### config.mk
export PLATFORM = ihp-sg13g2
export DESIGN_NAME = signed_divider_flat
export DESIGN_NICKNAME = d
export VERILOG_FILES = /design/src/rtl/signed_divider_if.sv /design/src/rtl/signed_divider.sv /design/src/flat_wrapper.sv
export SDC_FILE = /design/constraint.sdc
export NUM_CORES = 1
export LEC_CHECK = 0
export ABC_AREA = 0
export BUFFER_PORTS_ARGS = -buffer_cell sg13g2_buf_2
export CELL_PAD_IN_SITES_DETAIL_PLACEMENT = 2
export CELL_PAD_IN_SITES_GLOBAL_PLACEMENT = 2
export CORE_ASPECT_RATIO = 2
export CORE_MARGIN = 25
export CORE_UTILIZATION = 43
export CTS_BUF_LIST = sg13g2_buf_8
export CTS_CLUSTER_SIZE = 6
export DETAILED_ROUTE_END_ITERATION = 7
export GPL_TIMING_DRIVEN = 0
export PLACE_DENSITY = 0.86
export SETUP_SLACK_MARGIN = 0.02
export SYNTH_ARGS = -nofsm -noshare
export SYNTH_HDL_FRONTEND = slang
export SYNTH_SLANG_ARGS = --single-unit
### constraint.sdc
create_clock -name sys_clk -period 2.2 [get_ports sys_clk]
set_input_delay 0.33 -clock sys_clk [delete_from_list [all_inputs] [get_ports sys_clk]]
set_output_delay 0.33 -clock sys_clk [all_outputs]
set_load 0.01 [all_outputs]
### src/rtl/signed_divider_if.sv
// Handshake and operand/result bundle for the sequential signed divider.
// Master issues start with operands; slave returns sign-magnitude results.
interface signed_divider_if;
    logic        start;
    logic [15:0] dividend;
    logic [7:0]  divisor;
    logic        busy;
    logic        done;
    logic [15:0] quotient;
    logic        quot_sign;
    logic [7:0]  remainder;
    logic        rem_sign;
    logic        dbz;

    modport master (
        output start, dividend, divisor,
        input  busy, done, quotient, quot_sign, remainder, rem_sign, dbz
    );

    modport slave (
        input  start, dividend, divisor,
        output busy, done, quotient, quot_sign, remainder, rem_sign, dbz
    );
endinterface

### src/rtl/signed_divider.sv
// Sequential signed restoring divider: 16-bit dividend / 8-bit divisor,
// one quotient bit per clock, results in sign-magnitude form.
//
// state     | meaning
// ST_IDLE   | waiting for start, operands captured on accept
// ST_LOAD   | take magnitudes, clear partial remainder and counter
// ST_DIVIDE | 16 shift/compare/subtract steps
// ST_DONE   | register results (or divide-by-zero), pulse done
module signed_divider (
    input  logic             sys_clk,
    input  logic             rst,
    signed_divider_if.slave  bus
);

    typedef enum logic [1:0] {
        ST_IDLE,
        ST_LOAD,
        ST_DIVIDE,
        ST_DONE
    } state_t;

    state_t      state_q, state_d;
    logic        sd_q, sd_d;
    logic        sv_q, sv_d;
    logic [15:0] dvd_q, dvd_d;
    logic [7:0]  dvs_q, dvs_d;
    logic [15:0] a_q, a_d;
    logic [8:0]  p_q, p_d;
    logic [7:0]  m_q, m_d;
    logic [3:0]  cnt_q, cnt_d;

    logic        busy_q, busy_d;
    logic        done_q, done_d;
    logic [15:0] quotient_q, quotient_d;
    logic        quot_sign_q, quot_sign_d;
    logic [7:0]  remainder_q, remainder_d;
    logic        rem_sign_q, rem_sign_d;
    logic        dbz_q, dbz_d;

    logic [8:0]  p_shift;
    logic [15:0] a_shift;
    logic [8:0]  p_diff;

    always_comb begin
        state_d     = state_q;
        sd_d        = sd_q;
        sv_d        = sv_q;
        dvd_d       = dvd_q;
        dvs_d       = dvs_q;
        a_d         = a_q;
        p_d         = p_q;
        m_d         = m_q;
        cnt_d       = cnt_q;
        busy_d      = busy_q;
        done_d      = 1'b0;
        quotient_d  = quotient_q;
        quot_sign_d = quot_sign_q;
        remainder_d = remainder_q;
        rem_sign_d  = rem_sign_q;
        dbz_d       = dbz_q;

        p_shift = {p_q[7:0], a_q[15]};
        a_shift = {a_q[14:0], 1'b0};
        p_diff  = p_shift - {1'b0, m_q};

        case (state_q)
            ST_IDLE: begin
                if (bus.start) begin
                    dvd_d   = bus.dividend;
                    dvs_d   = bus.divisor;
                    sd_d    = bus.dividend[15];
                    sv_d    = bus.divisor[7];
                    busy_d  = 1'b1;
                    state_d = ST_LOAD;
                end
            end
            ST_LOAD: begin
                // -32768 and -128 negate to themselves, which is the correct unsigned magnitude
                a_d     = sd_q ? (~dvd_q + 16'd1) : dvd_q;
                m_d     = sv_q ? (~dvs_q + 8'd1) : dvs_q;
                p_d     = 9'd0;
                cnt_d   = 4'd0;
                state_d = (dvs_q == 8'd0) ? ST_DONE : ST_DIVIDE;
            end
            ST_DIVIDE: begin
                if (p_shift >= {1'b0, m_q}) begin
                    p_d = p_diff;
                    a_d = {a_shift[15:1], 1'b1};
                end else begin
                    p_d = p_shift;
                    a_d = a_shift;
                end
                cnt_d = cnt_q + 4'd1;
                if (cnt_q == 4'd15) begin
                    state_d = ST_DONE;
                end
            end
            ST_DONE: begin
                if (m_q == 8'd0) begin
                    quotient_d  = 16'd0;
                    quot_sign_d = 1'b0;
                    remainder_d = 8'd0;
                    rem_sign_d  = 1'b0;
                    dbz_d       = 1'b1;
                end else begin
                    quotient_d  = a_q;
                    quot_sign_d = (a_q != 16'd0) && (sd_q ^ sv_q);
                    remainder_d = p_q[7:0];
                    rem_sign_d  = (p_q[7:0] != 8'd0) && sd_q;
                    dbz_d       = 1'b0;
                end
                done_d  = 1'b1;
                busy_d  = 1'b0;
                state_d = ST_IDLE;
            end
            default: begin
                state_d = ST_IDLE;
            end
        endcase
    end

    always_ff @(posedge sys_clk) begin
        if (rst) begin
            state_q     <= ST_IDLE;
            sd_q        <= 1'b0;
            sv_q        <= 1'b0;
            dvd_q       <= 16'd0;
            dvs_q       <= 8'd0;
            a_q         <= 16'd0;
            p_q         <= 9'd0;
            m_q         <= 8'd0;
            cnt_q       <= 4'd0;
            busy_q      <= 1'b0;
            done_q      <= 1'b0;
            quotient_q  <= 16'd0;
            quot_sign_q <= 1'b0;
            remainder_q <= 8'd0;
            rem_sign_q  <= 1'b0;
            dbz_q       <= 1'b0;
        end else begin
            state_q     <= state_d;
            sd_q        <= sd_d;
            sv_q        <= sv_d;
            dvd_q       <= dvd_d;
            dvs_q       <= dvs_d;
            a_q         <= a_d;
            p_q         <= p_d;
            m_q         <= m_d;
            cnt_q       <= cnt_d;
            busy_q      <= busy_d;
            done_q      <= done_d;
            quotient_q  <= quotient_d;
            quot_sign_q <= quot_sign_d;
            remainder_q <= remainder_d;
            rem_sign_q  <= rem_sign_d;
            dbz_q       <= dbz_d;
        end
    end

    assign bus.busy      = busy_q;
    assign bus.done      = done_q;
    assign bus.quotient  = quotient_q;
    assign bus.quot_sign = quot_sign_q;
    assign bus.remainder = remainder_q;
    assign bus.rem_sign  = rem_sign_q;
    assign bus.dbz       = dbz_q;

endmodule

### src/flat_wrapper.sv
// flat-port wrapper written by rule: the top's interface ports become plain ports
module signed_divider_flat 
  (sys_clk, rst, bus_start, bus_dividend, bus_divisor, bus_busy, bus_done, bus_quotient, bus_quot_sign, bus_remainder, bus_rem_sign, bus_dbz);
  signed_divider_if bus_i ();
  input  logic sys_clk;
  input  logic rst;
  input wire logic [$bits(bus_i.start)-1:0] bus_start;
  input wire logic [$bits(bus_i.dividend)-1:0] bus_dividend;
  input wire logic [$bits(bus_i.divisor)-1:0] bus_divisor;
  output wire logic [$bits(bus_i.busy)-1:0] bus_busy;
  output wire logic [$bits(bus_i.done)-1:0] bus_done;
  output wire logic [$bits(bus_i.quotient)-1:0] bus_quotient;
  output wire logic [$bits(bus_i.quot_sign)-1:0] bus_quot_sign;
  output wire logic [$bits(bus_i.remainder)-1:0] bus_remainder;
  output wire logic [$bits(bus_i.rem_sign)-1:0] bus_rem_sign;
  output wire logic [$bits(bus_i.dbz)-1:0] bus_dbz;
  assign bus_i.start = bus_start;
  assign bus_i.dividend = bus_dividend;
  assign bus_i.divisor = bus_divisor;
  assign bus_busy = bus_i.busy;
  assign bus_done = bus_i.done;
  assign bus_quotient = bus_i.quotient;
  assign bus_quot_sign = bus_i.quot_sign;
  assign bus_remainder = bus_i.remainder;
  assign bus_rem_sign = bus_i.rem_sign;
  assign bus_dbz = bus_i.dbz;
  signed_divider u_core (.sys_clk(sys_clk), .rst(rst), .bus(bus_i));
endmodule
==> results <==
- For flop-to-flop paths, the worst setup slack is 300 ps.
- The clock latency at the later pin of the worst-skew pair is 230 ps.
- The routed design has 25.5 mm of wire.
- Cells with a size suffix above 1 make up 10.5% of the layout.
- The count of nets left with antenna violations once routing finished came out at 0.
- Ranked by total cell area, the synthesized netlist is headed by dfrbpq_1 (49%), nand2_1 (6.5%), a21oi_1 (6.3%), nor2_1 (5.7%), o21ai_1 (3.9%).
- Counting along the longest clock path gives a buffer depth of 2.
- Counting stages on the worst path, the most repeated cell is buf_1.
- The biggest cell delay along the critical path is 240 ps.
- The total setup violations reported at the end of the flow is 0.
- The number of optimization iterations in the first detailed-route pass is 4.
- The critical path goes through buf_1, buf_1, nand2_1, buf_1, a21oi_1, buf_1, buf_1, buf_1, buf_1, a22oi_1, nor2_1.
- In this run, distinct cell masters in the synthesized netlist total 33.
- The first global-routing pass estimated 38.8 mm of wire.
- The area of the multi-input gates is 4150 sq um.
- The run finished, with violations left.
- For the pin with the worst max-slew slack, the measured transition is 525 ps.
- The sequential area share after synthesis is 49.0%.
- The largest total area in the synthesized netlist belongs to dfrbpq_1.
- The synthesized flop and latch total is 91.
- The launching element type of the critical path is a register.
- The post-detailed-route DRC marker count is 0.
- The hold violation total from the final report came to 0.
- Measured against its own limit, the worst slew margin works out to 79.0%.
- In this run the cell area of the synthesized design comes to 9110 sq um.
- The instance count of the mapped netlist is 597.
- Prior to clock tree synthesis, the placed netlist has a worst setup slack of 310 ps.
- STA puts the critical path data arrival time at 2000 ps.
- In this run the worst hold path is classified as input pin to register.
- The worst hold path endpoint is u_core.dvd_q[8].
- The mean instance size in the synthesized netlist is 15.3 sq um.
- The analysis attributes to cell leakage a power of 640 nW.
- The fraction of the core area covered by cells at the end of the flow is 52.4%.
- The final reports fail on fanout limit.
- The number of well taps is 0.
- The total clock buffers created by CTS is 17.
- The ratio of final minimum period to clock period is 86.2%.
- The worst ir drop on vdd is 0.00479 V.
- The net count of the finished layout is 823.
- After detailed routing, the number of vias per cell comes to 6.11.
- The startpoint of the tightest hold check path is bus_dividend[8].
- Once layout is complete, the cells apart from fillers number 799.
- The total die area is 39100 sq um.
- The fill cell instance count of the final layout is 1395.
- The max-slew violation total from the final report came to 0.
- After clock tree synthesis, the setup repair step added 0 buffers.
- The category of the most critical setup path is register to register.
- The count of vias placed by the detailed router is 4879.
- The number of clock sinks is 91.
- The endpoint identified for the worst register-to-register timing path is u_core.bus.quotient[9].
- At the end of routability-driven placement, the weighted congestion stood at 0.485.
- The biggest fanout along the worst timing path is 8.
- For this design the top-level I/O count stands at 56.
- STA classifies the critical path endpoint as a register.
- The post-detailed-placement half-perimeter wirelength is 20.7 mm.
- Power spread over the standard cell area amounts to 370 nW/um^2.
- The initial utilization of the core area, before any placement, comes to 43.6%.
- The worst clock skew is 3.05 ps.
- The number of max-cap violations is 0.
- The aggregate global routing overflow is 0.
- The number of max-fanout violations in the final report was 1.
- On the critical path, the stage with the largest delay is an instance of buf_1.
- Dividing the detail-routed wire length by the instance count gives 31.9 microns.
- Entering global routing, the biggest net connects 17 pins.
- The initial antenna violation count is 0.
- Summing internal, switching and leakage power gives 0.00405 W.
- STA puts the critical path data required time at 2300 ps.
- After clock tree synthesis, the clock-pin slew on the worst setup and hold paths is 30 ps.
- The minimum period implied by the final worst setup slack is 1900 ps.
- The detailed router put a total of 15.6 mm of wire on Metal2.
- In this run the tool buffered the top-level ports with 54 buffer cells.
- The number of global-route vias before repair was 5088.
- The global router's overall resource usage is 9.10%.
- The core region is 20900 sq um.
- The floorplan row count is 54.
- Setup repair after global routing left no endpoint under its margin.
- After detailed routing, the Metal4 layer carries 1.45 mm of wire.
- The sequential cells in the finished layout cover a total of 4460 sq um.
- In this run the critical register-to-register path is launched from u_core.state_q[0].
- In this run the clock root is driven by a buf_8.
- The number of violations reported at the end of detailed-routing iteration 0 is 303.
- The cell count after placement is 777.
- The H-tree level count is 4.
- The number of antenna cells inserted is 0.
- Hold repair after CTS inserted 0 buffers.
- The logic depth of the worst register-to-register path is 11.
- The die outline height is 256 microns.
- The die width is 153 microns.
- The instance count along the most critical hold path is 3.
- Based on the critical path, the design can be clocked at up to 527 MHz.
- In the post-route analysis, the smallest setup slack over all paths is 303 ps.
- Post-CTS repair changed the size of 0 cells.
- The Metal3 layer wire length in the routed design is 8.41 mm.
- Summed over all failing endpoints, the final setup total negative slack is 0 ps.
- TritonCTS built the clock tree.
- From synthesis to final layout, the design area changed by 20.1%.
- The number of synthesis warnings is 1.
- The fraction of post-synthesis cell area in the top cell type by area is 49.0%.
[worst max-delay path: cells and delay by family, from the launching register on]
kind | cells | cell delay, ps
AO/OA/AOI/OAI | 2 | 220
AND/OR/NAND/NOR | 2 | 180
buffers and inverters | 7 | 1190
flip-flops | 1 | 180
[synthesized netlist by cell type]
cell      number
xor2_1        13
buf_8          1
nand3_1        9
a21oi_1       63
nand4_1        2
nand2_1       81
or3_1          1
and2_1         1
dfrbpq_1      91
a22oi_1       32
buf_1         46
or2_1          4
tiehi          1
nor4_2         3
a221oi_1       9
or3_2          1
buf_4          3
nor2b_1       16
and4_1         1
nor4_1        11
nor3_1        23
or4_2          1
nand3b_1       1
inv_1         13
a21o_1         3
buf_2          2
nand2b_1      29
mux2_1         7
xnor2_1       17
nor2b_2        1
nor2_1        71
or2_2          1
o21ai_1       39
[routing by layer]
layer   track usage (%)  share of wire, %
Metal3             10.5                33
Metal4            0.839               5.7
Metal5                0             0.078
Metal2             27.2                61
[final cells by class]
class / count / area share [%]
sequential: 91 / 40.7
inverter: 13 / 0.647
buffer: 52 / 3.83
clock buffer: 17 / 3.67
clock inverter: 5 / 0.249
tie: 91 / 6.04
multi-input combinational: 440 / 38.0
timing repair buffer: 90 / 6.87
[layout by cell type (no fill, tap or decap), types with 23 or more instances in the layout]
| cell | instances |
|---|---|
| nand2_1 | 81 |
| buf_2 | 56 |
| nor2_1 | 71 |
| buf_1 | 82 |
| nor3_1 | 23 |
| o21ai_1 | 39 |
| nand2b_1 | 29 |
| a22oi_1 | 32 |
| a21oi_1 | 63 |
| dfrbpq_1 | 91 |
| tiehi | 91 |
[flip-flops by register name, summed over array words and instances, names as in the netlist, 2 cells and up]
register / cells
u_core.bus.remainder: 8
u_core.dvd_q: 16
u_core.dvs_q: 8
u_core.bus.quotient: 16
u_core.a_q: 16
u_core.cnt_q: 4
u_core.p_q: 8
u_core.m_q: 8
u_core.state_q: 2
[per-stage QoR]
step	instance area (sq um)	hold WS, ps
global placement	10300	280
finish	10900	271
detailed placement	10500	293
CTS	10900	255
floorplan	9760	290
global route	10900	247
[kinds of logic after synthesis]
kind of cell              synth area share [%]
AOI/OAI and AO/OA                         15.8
muxes                                     1.39
xor gates and xnor gates                  4.78
and+or+nand+nor                           23.6
other                                   0.0797
DFF                                       49.0
buffers and inverters                     5.38
[report_power, final]
group | total (W) | internal, W | switching [W]
combinational | 0.000623 | 0.000237 | 0.000386
sequential | 0.00242 | 0.00236 | 0.0000610
clock | 0.00100 | 0.000570 | 0.000434
[how the worst max path moves through the flow]
stage	from	end	slack (ps)	cells past startpoint
2_1_floorplan	u_core.a_q[15]	u_core.p_q[2]	860	9
3_3_place_gp	u_core.p_q[1]	u_core.p_q[3]	550	9
3_5_place_dp	u_core.state_q[0]	u_core.bus.quotient[9]	310	11
4_1_cts	u_core.state_q[0]	u_core.bus.quotient[9]	270	11
5_1_grt	u_core.state_q[0]	u_core.bus.quotient[9]	110	11
6_report	u_core.state_q[0]	u_core.bus.quotient[9]	300	11
No activity file was read; power rests on OpenSTA's default activity.
